**config.mk**
```make
export PLATFORM = ihp-sg13g2
export DESIGN_NAME = alu_exec_unit_flat
export DESIGN_NICKNAME = d
export VERILOG_FILES = /design/src/rtl/alu_exec_unit_if.sv /design/src/rtl/alu_exec_unit.sv /design/src/flat_wrapper.sv
export SDC_FILE = /design/constraint.sdc
export NUM_CORES = 1
export LEC_CHECK = 0
export BUFFER_PORTS_ARGS = -buffer_cell sg13g2_buf_4
export CAP_MARGIN = 20
export CORE_ASPECT_RATIO = 1.25
export CORE_MARGIN = 20
export CORE_UTILIZATION = 40
export DETAILED_ROUTE_END_ITERATION = 7
export PLACE_DENSITY_LB_ADDON = 0.05
export SLEW_MARGIN = 5
export SYNTH_ARGS = -nofsm -noshare
export SYNTH_HDL_FRONTEND = slang
export SYNTH_SLANG_ARGS = --single-unit
```
**constraint.sdc**
```tcl
create_clock -name clk -period 3.65 [get_ports clk]
set_clock_uncertainty 0.15 [all_clocks]
set_input_delay 1.095 -clock clk [delete_from_list [all_inputs] [get_ports clk]]
set_output_delay 1.095 -clock clk [all_outputs]
set_load 0.02 [all_outputs]
```
**src/rtl/alu_exec_unit_if.sv**
```systemverilog
`default_nettype none
// ============================================================================
// Module   : alu_exec_unit_if
// Purpose  : Request/result bundle between the issue logic and alu_exec_unit.
// Revision : 1.0 - initial release
// ============================================================================
interface alu_exec_unit_if #(
    parameter int WIDTH = 24
);
    logic             start;
    logic [3:0]       alu_ctrl;
    logic [WIDTH-1:0] a;
    logic [WIDTH-1:0] b;
    logic             busy;
    logic             done;
    logic [WIDTH-1:0] result;
    logic             zero;
    logic             overflow;
    logic             illegal;

    modport master (
        output start, alu_ctrl, a, b,
        input  busy, done, result, zero, overflow, illegal
    );

    modport slave (
        input  start, alu_ctrl, a, b,
        output busy, done, result, zero, overflow, illegal
    );
endinterface
`default_nettype wire

```
**src/rtl/alu_exec_unit.sv**
```systemverilog
`default_nettype none
// ============================================================================
// Module   : alu_exec_unit
// Purpose  : Registered execute stage: single-cycle ALU ops plus a 24-step
//            iterative shift-add multiplier behind a busy/done handshake.
// Revision : 1.0 - initial release
// ============================================================================
module alu_exec_unit #(
    parameter int WIDTH = 24
) (
    input  wire logic       clk,
    input  wire logic       rst_n,
    alu_exec_unit_if.slave  bus
);
    localparam logic [3:0] C_AND   = 4'b0000;
    localparam logic [3:0] C_OR    = 4'b0001;
    localparam logic [3:0] C_ADD   = 4'b0010;
    localparam logic [3:0] C_SLT   = 4'b0011;
    localparam logic [3:0] C_ADDLS = 4'b0100;
    localparam logic [3:0] C_XOR   = 4'b0101;
    localparam logic [3:0] C_SLL   = 4'b0110;
    localparam logic [3:0] C_MUL   = 4'b0111;
    localparam logic [3:0] C_SUB   = 4'b1010;
    localparam logic [3:0] C_SUBBR = 4'b1100;
    localparam logic [4:0] C_LAST  = 5'(WIDTH - 1);

    typedef enum logic [0:0] {S_IDLE = 1'b0, S_MUL = 1'b1} state_t;

    state_t           r_state, w_state_nxt;
    logic [4:0]       r_cnt;
    logic [WIDTH-1:0] r_mcand, r_mplier, r_acc;
    logic [WIDTH-1:0] r_result;
    logic             r_zero, r_ovf, r_ill, r_done;

    logic             w_accept, w_is_mul, w_is_sub, w_mul_last;
    logic [WIDTH-1:0] w_b_eff, w_sum, w_res, w_acc_nxt;
    logic             w_ovf, w_ill;

    assign w_accept   = bus.start && (r_state == S_IDLE);
    assign w_is_mul   = (bus.alu_ctrl == C_MUL);
    assign w_mul_last = (r_state == S_MUL) && (r_cnt == C_LAST);

    assign w_is_sub   = (bus.alu_ctrl == C_SUB) || (bus.alu_ctrl == C_SUBBR);
    assign w_b_eff    = w_is_sub ? (~bus.b + WIDTH'(1)) : bus.b;
    assign w_sum      = bus.a + w_b_eff;
    assign w_acc_nxt  = r_acc + (r_mplier[0] ? r_mcand : '0);

    always_ff @(posedge clk or negedge rst_n) begin
        if (!rst_n) begin
            r_state <= S_IDLE;
        end else begin
            r_state <= w_state_nxt;
        end
    end

    always_comb begin
        w_state_nxt = r_state;
        case (r_state)
            S_IDLE:  if (w_accept && w_is_mul) w_state_nxt = S_MUL;
            S_MUL:   if (w_mul_last)           w_state_nxt = S_IDLE;
            default: w_state_nxt = S_IDLE;
        endcase
    end

    always_comb begin
        w_res = '0;
        w_ovf = 1'b0;
        w_ill = 1'b0;
        case (bus.alu_ctrl)
            C_AND: w_res = bus.a & bus.b;
            C_OR:  w_res = bus.a | bus.b;
            C_XOR: w_res = bus.a ^ bus.b;
            C_ADD, C_ADDLS, C_SUB, C_SUBBR: begin
                w_res = w_sum;
                w_ovf = (bus.a[WIDTH-1] == w_b_eff[WIDTH-1]) &&
                        (w_sum[WIDTH-1] != bus.a[WIDTH-1]);
            end
            C_SLT: w_res = {{(WIDTH-1){1'b0}}, ($signed(bus.a) < $signed(bus.b))};
            C_SLL: w_res = (int'(bus.b[4:0]) >= WIDTH) ? '0 : (bus.a << bus.b[4:0]);
            C_MUL: w_res = '0;
            default: w_ill = 1'b1;
        endcase
    end

    // Multiplier operands stay frozen while idle; only the accept edge loads them.
    always_ff @(posedge clk or negedge rst_n) begin
        if (!rst_n) begin
            r_cnt    <= '0;
            r_mcand  <= '0;
            r_mplier <= '0;
            r_acc    <= '0;
            r_result <= '0;
            r_zero   <= 1'b1;
            r_ovf    <= 1'b0;
            r_ill    <= 1'b0;
            r_done   <= 1'b0;
        end else begin
            r_done <= 1'b0;
            r_ill  <= 1'b0;
            if (w_accept) begin
                if (w_is_mul) begin
                    r_mcand  <= bus.a;
                    r_mplier <= bus.b;
                    r_acc    <= '0;
                    r_cnt    <= '0;
                end else begin
                    r_result <= w_res;
                    r_zero   <= (w_res == '0);
                    r_ovf    <= w_ovf;
                    r_ill    <= w_ill;
                    r_done   <= 1'b1;
                end
            end else if (r_state == S_MUL) begin
                r_acc    <= w_acc_nxt;
                r_mcand  <= r_mcand << 1;
                r_mplier <= r_mplier >> 1;
                r_cnt    <= r_cnt + 5'd1;
                if (w_mul_last) begin
                    r_result <= w_acc_nxt;
                    r_zero   <= (w_acc_nxt == '0);
                    r_ovf    <= 1'b0;
                    r_done   <= 1'b1;
                end
            end
        end
    end

    assign bus.busy     = (r_state == S_MUL);
    assign bus.done     = r_done;
    assign bus.result   = r_result;
    assign bus.zero     = r_zero;
    assign bus.overflow = r_ovf;
    assign bus.illegal  = r_ill;
endmodule
`default_nettype wire

```
**src/flat_wrapper.sv**
```systemverilog
// flat-port wrapper written by rule: the top's interface ports become plain ports
module alu_exec_unit_flat 
#(
    parameter int WIDTH = 24
)
  (clk, rst_n, bus_start, bus_alu_ctrl, bus_a, bus_b, bus_busy, bus_done, bus_result, bus_zero, bus_overflow, bus_illegal);
  alu_exec_unit_if #(.WIDTH(WIDTH)) bus_i ();
  input  wire logic clk;
  input  wire logic rst_n;
  input wire logic [$bits(bus_i.start)-1:0] bus_start;
  input wire logic [$bits(bus_i.alu_ctrl)-1:0] bus_alu_ctrl;
  input wire logic [$bits(bus_i.a)-1:0] bus_a;
  input wire logic [$bits(bus_i.b)-1:0] bus_b;
  output wire logic [$bits(bus_i.busy)-1:0] bus_busy;
  output wire logic [$bits(bus_i.done)-1:0] bus_done;
  output wire logic [$bits(bus_i.result)-1:0] bus_result;
  output wire logic [$bits(bus_i.zero)-1:0] bus_zero;
  output wire logic [$bits(bus_i.overflow)-1:0] bus_overflow;
  output wire logic [$bits(bus_i.illegal)-1:0] bus_illegal;
  assign bus_i.start = bus_start;
  assign bus_i.alu_ctrl = bus_alu_ctrl;
  assign bus_i.a = bus_a;
  assign bus_i.b = bus_b;
  assign bus_busy = bus_i.busy;
  assign bus_done = bus_i.done;
  assign bus_result = bus_i.result;
  assign bus_zero = bus_i.zero;
  assign bus_overflow = bus_i.overflow;
  assign bus_illegal = bus_i.illegal;
  alu_exec_unit #(.WIDTH(WIDTH)) u_core (.clk(clk), .rst_n(rst_n), .bus(bus_i));
endmodule
```
==> flow_metrics.tcl, run 1 <==
set metrics [dict create \
    hold_viol 0 \
    post-place-ws_ps -711 \
    synth_nets 1835 \
    drc 0 \
    r2r_start "u_core.r_mplier[0]" \
    worstMarginPinSlew_ps 465 \
    num_antenna_cells 0 \
    taps 0 \
    die-area_um2 73400 \
    drive_above_1_share_pct 8.64 \
    critPathRequiredTime_ps 3680 \
    root_buffer "buf_8" \
    cp_max_fo 4 \
    dr.first_iter.drc_count 712 \
    ys.warnings.count 1 \
    place_congestion 0.498 \
    clock.fmax_mhz 258 \
    p_comb_share_pct 44.5 \
    place_hpwl_um 49300 \
    synthCells 1780 \
    wl_metal3_um 25000 \
    ioPinCount 84 \
    ys.flop_type "dfrbpq_1" \
    layout_min_cycle_time_ps 3870 \
    die_h_um 298 \
    pwr-share-clk_pct 15.5 \
    grt_setup_unrepaired "true" \
    dr_wl_metal4_um 2870 \
    p_leak_nw 1760 \
    core_um2 52200 \
    setup_violations 8 \
    wl_metal2_um 30600 \
    ir_drop_uv 5440 \
    clock-sinks 106 \
    via_per_inst 6.22 \
    clockBufferDepth 2 \
    grt_pass1_vias 13200 \
    holdWs_ps 133 \
    start_kind "primary input" \
    report.final.slew_viol_count 0 \
    p_sw_share_pct 36.3 \
    period_share_pct 106 \
    status "finished with violations" \
    fillerInstances 3378 \
    postRouteAntennaNets 0 \
    endpoint_kind "flip-flop" \
    grt_first_pass_wirelength_um 89300 \
    hold_start "u_core.bus.result[11]" \
    p_int_mw 4.18 \
    layout_setup_ws_ps -224 \
    violations "fanout limit, setup timing" \
    htreeDepth 4 \
    slew_headroom_pct 81.4 \
    die_x_um 246 \
    p_switching_mw 2.38 \
    cts_tree "built" \
    cp.arrival_ps 3900 \
    most-common-layout-cells "buf_1 (436), nand2_1 (181), o21ai_1 (176)" \
    grt_overflow 0 \
    antenna_found_initial 0 \
    ys_seq_elements 106 \
    worstSetupStartpoint "bus_alu_ctrl[1]" \
    syn_avg_cell_area_um2 12.0 \
    wl_um 58500 \
    syn_to_final_growth_pct 19.1 \
    portBuffers 83 \
    rows 67 \
    grt.total_usage_pct 10.5 \
    nNetsFinal 2203 \
    vias 13400 \
    insertion_delay_ps 310 \
    cts.clk_slew.worst_paths_ps 30 \
    seq_area_frac_synth_pct 24.4 \
    crit_type "in -> reg" \
    syn-cell-area_um2 21300 \
    seqPwrFrac_pct 40.1 \
    wl_per_cell_um 27.2 \
    pwr_density_cell_nw_per_um2 259 \
    layout_commonest_cell "buf_1" \
    drv_fanout 1 \
    maxCapViolCount 0 \
    first_pass_iters 5 \
    grt_max_degree 17 \
    ys_types 36 \
    cts-buffers-inserted 17 \
    hold_class "reg -> reg" \
    start_util_pct 40.8 \
]
-- final cells by class --
cell class              instances  area, µm²  area share, %
multi-input cells            1344      13700           54.1
flip-flops and latches        106       5190           20.5
repair buffers                580       5110           20.2
clock inverters                 6       32.7          0.129
inverters                      99        543           2.14
clock buffers                  17        749           2.95
-- worst max-delay path, stage by stage --
cell	delay, ps
buf_16	50
xor2_1	170
nand3_1	130
a221oi_1	180
buf_2	130
a221oi_1	50
or4_1	260
a21o_1	140
a22oi_1	160
a21o_2	130
a22oi_1	70
buf_2	100
nand3b_1	160
buf_1	100
a22oi_1	150
and2_2	160
xnor2_1	70
a221oi_1	170
nand4_1	190
nor4_2	150
a221oi_1	70
-- through the flow --
step	util, %	power [mW]	instances	TNS (ps)	area (µm²)
final	48.6	6.56	2152	-1260	25400
after global routing	48.6	7.02	2152	-2760	25400
after CTS	48.5	6.59	2148	-973	25300
after detailed placement	46.5	5.53	2111	-4630	24300
after global placement	46.5	5.50	2111	-4380	24300
after floorplan	-	4.57	1780	-1500	21300
-- sequential cells by signal, indices dropped and copies added, names as in the netlist --
register	flops
u_core.r_mcand	24
u_core.r_acc	24
u_core.bus.busy	1
u_core.bus.zero	1
u_core.bus.result	24
u_core.bus.done	1
u_core.r_cnt	5
u_core.bus.overflow	1
u_core.bus.illegal	1
u_core.r_mplier	24
-- power by group through the flow --
| stage | clock network (mW) | registers (mW) | logic, mW |
|---|---|---|---|
| after floorplan | 0 | 2.47 | 2.10 |
| after global placement | 0 | 2.64 | 2.87 |
| after detailed placement | 0 | 2.65 | 2.88 |
| after CTS | 1.04 | 2.63 | 2.91 |
| after global routing | 1.08 | 2.68 | 3.26 |
| final | 1.02 | 2.63 | 2.92 |
-- synthesized netlist by cell type, types with 30 or more instances --
| master | n | area share [%] |
|---|---|---|
| a21oi_1 | 172 | 7.3 |
| a221oi_1 | 42 | 2.9 |
| a22oi_1 | 73 | 3.7 |
| and2_1 | 56 | 2.4 |
| buf_1 | 193 | 6.6 |
| dfrbpq_1 | 106 | 24 |
| inv_1 | 97 | 2.5 |
| mux2_1 | 56 | 4.8 |
| nand2_1 | 183 | 6.2 |
| nand2b_1 | 43 | 1.8 |
| nand3_1 | 55 | 2.3 |
| nor2_1 | 161 | 5.5 |
| nor3_1 | 39 | 1.7 |
| o21ai_1 | 176 | 7.5 |
| xnor2_1 | 75 | 5.1 |
| xor2_1 | 30 | 2.0 |
-- path summary, 6_finish.rpt --
check | slack (ps) | end | cells past startpoint
worst max-delay path | -220 | u_core.bus.zero | 21
max in group asynchronous | 1750 | u_core.r_acc[17] | 4
worst min register to register | 130 | u_core.bus.result[11] | 2
worst min-delay path | 130 | u_core.bus.result[11] | 2
min in group asynchronous | 1000 | u_core.r_mplier[22] | 2
worst max register to register | 360 | u_core.bus.zero | 19
-- metal layers --
layer | vias up | global-route usage (%) | part of all wire [%]
Metal5 | - | 0 | 0.012
Metal4 | 2 | 0.467 | 4.9
Metal1 | 6884 | - | -
Metal3 | 335 | 16.1 | 43
Metal2 | 6163 | 26.4 | 52
-- what timing repair did --
action | 4_1_cts | 5_1_grt
cloned | 0 | 0
endpoints found under the hold margin | 0 | 0
setup buffers | 17 | 6
hold buffers | 0 | 0
gates resized for setup | 17 | 8
endpoints found under the setup margin | 8 | 9
pin swaps | 29 | 25
-- cell families after synthesis --
group / share of synthesized area (%)
flops: 24.4
buf+inv: 11.5
mux: 6.02
xor+xnor: 7.16
compound gates: 23.0
simple gates: 27.8
Note: power is estimated with default switching activity, not from simulation.
==> run 2: changes to the inputs <==
--- a/config.mk
+++ b/config.mk
@@ -8,10 +8,10 @@
 export BUFFER_PORTS_ARGS = -buffer_cell sg13g2_buf_4
 export CAP_MARGIN = 20
 export CORE_ASPECT_RATIO = 1.25
-export CORE_MARGIN = 20
 export CORE_UTILIZATION = 40
 export DETAILED_ROUTE_END_ITERATION = 7
 export PLACE_DENSITY_LB_ADDON = 0.05
+export REMOVE_ABC_BUFFERS = 1
 export SLEW_MARGIN = 5
 export SYNTH_ARGS = -nofsm -noshare
 export SYNTH_HDL_FRONTEND = slang
==> flow_metrics.tcl, run 2 (same netlist as run 1, synthesis figures left out) <==
set metrics [dict create \
    wl_metal2_um 30500 \
    drive_above_1_share_pct 8.67 \
    p_leak_nw 1750 \
    grt_first_pass_wirelength_um 89900 \
    cp_max_fo 8 \
    clock-sinks 106 \
    dp.cells 2137 \
    die-area_um2 70700 \
    hold_viol 0 \
    die_h_um 293 \
    layout_min_cycle_time_ps 3920 \
    ioPinCount 84 \
    via_per_inst 6.17 \
    critPathRequiredTime_ps 3670 \
    wl_per_cell_um 26.6 \
    cts.clk_slew.worst_paths_ps 30 \
    fin_cells 2204 \
    r2r_start "u_core.r_acc[3]" \
    grt_pass1_vias 13300 \
    dr.first_iter.drc_count 839 \
    slowest_delay_ps 200 \
    period_share_pct 107 \
    antenna_found_initial 0 \
    syn_to_final_growth_pct 20.9 \
    place_hpwl_um 49100 \
    grt_overflow 0 \
    ir_drop_uv 8610 \
    layout_commonest_cell "buf_1" \
    start_util_pct 40.8 \
    place_congestion 0.518 \
    nNetsFinal 2255 \
    worstSetupStartpoint "bus_alu_ctrl[2]" \
    fillerInstances 3350 \
    grt_setup_unrepaired "true" \
    clockBufferDepth 2 \
    hold_class "reg -> reg" \
    drv_fanout 1 \
    holdBufCountCts 0 \
    path_cells "buf_16, xor2_1, buf_2, nand2_2, buf_4, buf_2, buf_2, o21ai_1, nor4_2, o21ai_1, nand2_1, a221oi_1, buf_2, o21ai_1, xnor2_1, a221oi_1, buf_2, nand4_1, nor4_2, nand3_1, nor2_1, nand4_1, nor4_2, a221oi_1" \
    taps 0 \
    grt.total_usage_pct 11.0 \
    post-place-ws_ps -823 \
    maxCapViolCount 0 \
    num_antenna_cells 0 \
    insertion_delay_ps 300 \
    setup_violations 8 \
    pwr_density_cell_nw_per_um2 254 \
    hold_start "u_core.r_mplier[3]" \
    layout_setup_ws_ps -270 \
    htreeDepth 4 \
    cp.arrival_ps 3940 \
    postRouteAntennaNets 0 \
    start_kind "primary input" \
    top_layer "Metal5" \
    clock.fmax_mhz 255 \
    most-common-layout-cells "buf_1 (488), nand2_1 (180), o21ai_1 (176)" \
    vias 13600 \
    cpMostUsedCell "buf_2" \
    core_um2 52200 \
    grt_max_degree 17 \
    wl_um 58600 \
    die_x_um 241 \
    slew_headroom_pct 85.2 \
    wl_metal3_um 25000 \
    worstMarginPinSlew_ps 370 \
    cts_tree "built" \
    cts-buffers-inserted 17 \
    status "finished with violations" \
    crit_type "in -> reg" \
    portBuffers 83 \
    dr_wl_metal4_um 3020 \
    drc 0 \
    endpoint_kind "flip-flop" \
    worst-path-buf-inv 7 \
    first_pass_iters 7 \
    root_buffer "buf_8" \
    rows 67 \
    violations "fanout limit, setup timing" \
    holdWs_ps 133 \
    worst_path_max_delay_cell "nor4_2" \
    critPathTopFamily "simple AND/OR/NAND/NOR gates" \
    report.final.slew_viol_count 0 \
]
[run 2: cell count changes in the layout (fill, tap and decap cells not counted), moves of 2 or more]
cell	change
a21oi_1	-3
buf_1	+52
a21oi_2	+3
nor4_2	+2
nor4_1	-2
[run 2: path summary, 6_finish.rpt]
kind,end,slack (ps),cells after the start
max reg2reg,u_core.bus.zero,270,17
max in group asynchronous,u_core.r_mcand[1],1770,4
min,u_core.r_mplier[3],130,2
max,u_core.bus.zero,-270,24
min reg2reg,u_core.r_mplier[3],130,2
min in group asynchronous,u_core.r_mplier[19],860,1
[run 2: stage by stage]
stage / setup TNS, ps / utilization (%) / instance area (µm²) / power [mW]
2_1_floorplan: -51490 / - / 19400 / 4.39
3_3_place_gp: -4610 / 46.8 / 24400 / 5.46
3_5_place_dp: -5310 / 46.8 / 24400 / 5.49
4_1_cts: -270 / 49.1 / 25600 / 6.56
5_1_grt: -2570 / 49.4 / 25800 / 7.02
6_report: -1390 / 49.4 / 25800 / 6.54
[run 2: area by class of cell]
cell class	instances	area (µm²)	share of cell area [%]
sequential	106	5190	20.2
timing repair buffer	632	5460	21.2
multi-input combinational	1344	13800	53.5
clock inverter	6	32.7	0.127
clock buffer	17	749	2.91
inverter	99	543	2.11
[run 2: repair_timing]
item,4_1_cts,5_1_grt
setup buffers,37,13
resized for setup,26,15
setup endpoints to repair,8,10
pin swaps,39,34
hold endpoints to repair,0,0
[run 2: worst register-to-register path, stage delays in order (launching register included)]
cell and delay [ps]:
dfrbpq_1 260, nand2_1 90, a221oi_1 250, a21oi_1 200, a21oi_1 180, a21o_1 250, a22oi_1 90, o21ai_1 330
a21o_1 200, a221oi_1 140, a21oi_1 100, nor2b_1 90, a21oi_1 200, xor2_1 150, nand2_1 70, xnor2_1 140
nor4_1 230, a221oi_1 120
[run 2: power by group]
| group | switching, mW | total (mW) | internal, mW |
|---|---|---|---|
| logic | 1.69 | 2.91 | 1.21 |
| clock network | 0.352 | 1.01 | 0.662 |
| registers | 0.325 | 2.62 | 2.30 |
[run 2: metal layers]
metal,up-vias,global-route usage (%)
Metal5,-,0
Metal1,6984,-
Metal2,6213,28.0
Metal3,395,16.8
Metal4,2,0.185
==> run 3: changes to the inputs <==
==> constraint.sdc (replaced) <==
create_clock -name clk -period 3.7 [get_ports clk]
set_clock_uncertainty 0.15 [all_clocks]
set_input_delay 1.11 -clock clk [delete_from_list [all_inputs] [get_ports clk]]
set_output_delay 1.11 -clock clk [all_outputs]
set_load 0.02 [all_outputs]
==> flow_metrics.tcl, run 3 (same netlist as run 1, synthesis figures left out) <==
set metrics [dict create \
    cts-buffers-inserted 17 \
    worst_path_max_delay_cell "or4_1" \
    status "finished with violations" \
    cts_tree "built" \
    fin_setup_tns_ps -934 \
    holdWs_ps 132 \
    p_leak_nw 1750 \
    num_antenna_cells 0 \
    taps 0 \
    nNetsFinal 2222 \
    wl_metal3_um 24900 \
    endpoint_kind "flip-flop" \
    drc 0 \
    worstMarginPinSlew_ps 424 \
    pwr_density_cell_nw_per_um2 252 \
    setup.worst_path.end "u_core.bus.zero" \
    crit_type "in -> reg" \
    start_util_pct 40.8 \
    maxCapViolCount 0 \
    antenna_found_initial 0 \
    rows 67 \
    total_power_mw 6.44 \
    slew_headroom_pct 83.1 \
    ir_drop_uv 9890 \
    die_h_um 293 \
    root_buffer "buf_8" \
    dr_wl_metal4_um 2400 \
    slowest_delay_ps 260 \
    clock-sinks 106 \
    vias 13300 \
    wl_metal2_um 30800 \
    hold_viol 0 \
    grt_max_degree 17 \
    die_x_um 241 \
    fin_cells 2171 \
    multi_input_area_um2 13800 \
    layout_setup_ws_ps -217 \
    ff2ff_path_depth 18 \
    core_um2 52200 \
    rr_endpoint "u_core.bus.zero" \
    ioPinCount 84 \
    layout_commonest_cell "buf_1" \
    dp.cells 2121 \
    portBuffers 83 \
    grt.total_usage_pct 10.9 \
    grt_overflow 0 \
    dr.first_iter.drc_count 865 \
    cp.arrival_ps 3930 \
    layout_min_cycle_time_ps 3920 \
    setup_violations 8 \
    start_kind "primary input" \
    regArea_um2 5190 \
    path_cells "buf_16, xor2_1, buf_1, nand2_2, a221oi_1, buf_2, a221oi_1, or4_1, a21o_1, a22oi_1, a21o_2, a22oi_1, nand3b_1, buf_1, a22oi_1, nand4_1, nand3_1, buf_1, mux2_1, nand4_1, nor4_2, a221oi_1" \
    syn_to_final_growth_pct 19.8 \
    grt_first_pass_wirelength_um 89500 \
    wl_um 58100 \
    critPathRequiredTime_ps 3720 \
    drv_fanout 1 \
    grt_setup_unrepaired "true" \
    wl_per_cell_um 26.7 \
    place_hpwl_um 48700 \
    clockBufferDepth 2 \
    via_per_inst 6.15 \
    first_pass_iters 5 \
    drive_above_1_share_pct 8.71 \
    cp_max_fo 4 \
    most-common-layout-cells "buf_1 (456), nand2_1 (179), o21ai_1 (176)" \
    report.final.slew_viol_count 0 \
    holdBufCountCts 0 \
    worstSetupStartpoint "bus_alu_ctrl[2]" \
    postRouteAntennaNets 0 \
    final_core_util_pct 48.9 \
    reg2reg_slack_ps 240 \
    violations "fanout limit, setup timing" \
    grt_pass1_vias 13100 \
    htreeDepth 4 \
    clock.fmax_mhz 255 \
    hold_class "reg -> reg" \
    place_congestion 0.537 \
    insertion_delay_ps 310 \
    period_share_pct 106 \
    cts.clk_slew.worst_paths_ps 30 \
    die-area_um2 70700 \
    fillerInstances 3388 \
    r2r_start "u_core.r_mplier[0]" \
]
run 3: per-layer routing:
layer   part of all wire (%)  vias to the layer above  track usage, %
Metal1                     -                     6925               -
Metal2                    53                     6093            27.8
Metal3                    43                      327            16.7
Metal4                   4.1                        0           0.321
Metal5                     0                        -               0
run 3: cell type report:
class / count / share of cell area [%]
multi-input combinational: 1344 / 53.9
timing repair buffer: 599 / 20.5
sequential: 106 / 20.4
clock buffer: 17 / 2.94
inverter: 99 / 2.13
clock inverter: 6 / 0.128
run 3: power by group:
group / switching (mW) / total, mW / internal (mW)
registers: 0.319 / 2.59 / 2.27
logic: 1.66 / 2.85 / 1.19
clock network: 0.348 / 1.00 / 0.653
total: 2.33 / 6.44 / 4.11
run 3: critical path: cells and delay by family:
kind,cells,cell delay [ps]
compound gates,8,960
xor+xnor,1,160
simple gates,7,1100
buf+inv,5,490
mux,1,100
run 3: worst min-delay path by stage:
stage	from	endpoint	depth (start not counted)
3_5_place_dp	u_core.r_mplier[6]	u_core.r_mplier[6]	2
3_3_place_gp	u_core.r_mplier[8]	u_core.r_mplier[8]	2
5_1_grt	u_core.r_mplier[12]	u_core.r_mplier[12]	2
6_report	u_core.r_mplier[8]	u_core.r_mplier[8]	2
2_1_floorplan	u_core.r_mplier[1]	u_core.r_mplier[1]	2
4_1_cts	u_core.r_mplier[8]	u_core.r_mplier[8]	2
run 3: through the flow:
step / area [µm²] / setup slack, ps
detailed placement: 24300 / -804
floorplan: 19400 / -1450
finish: 25500 / -217
global placement: 24300 / -774
global route: 25500 / -417
CTS: 25500 / -93.0
run 3: timing repair:
item | CTS | global route
pin swaps | 29 | 10
setup endpoints to repair | 8 | 9
setup buffers | 22 | 7
endpoints found under the hold margin | 0 | 0
resized for setup | 26 | 6
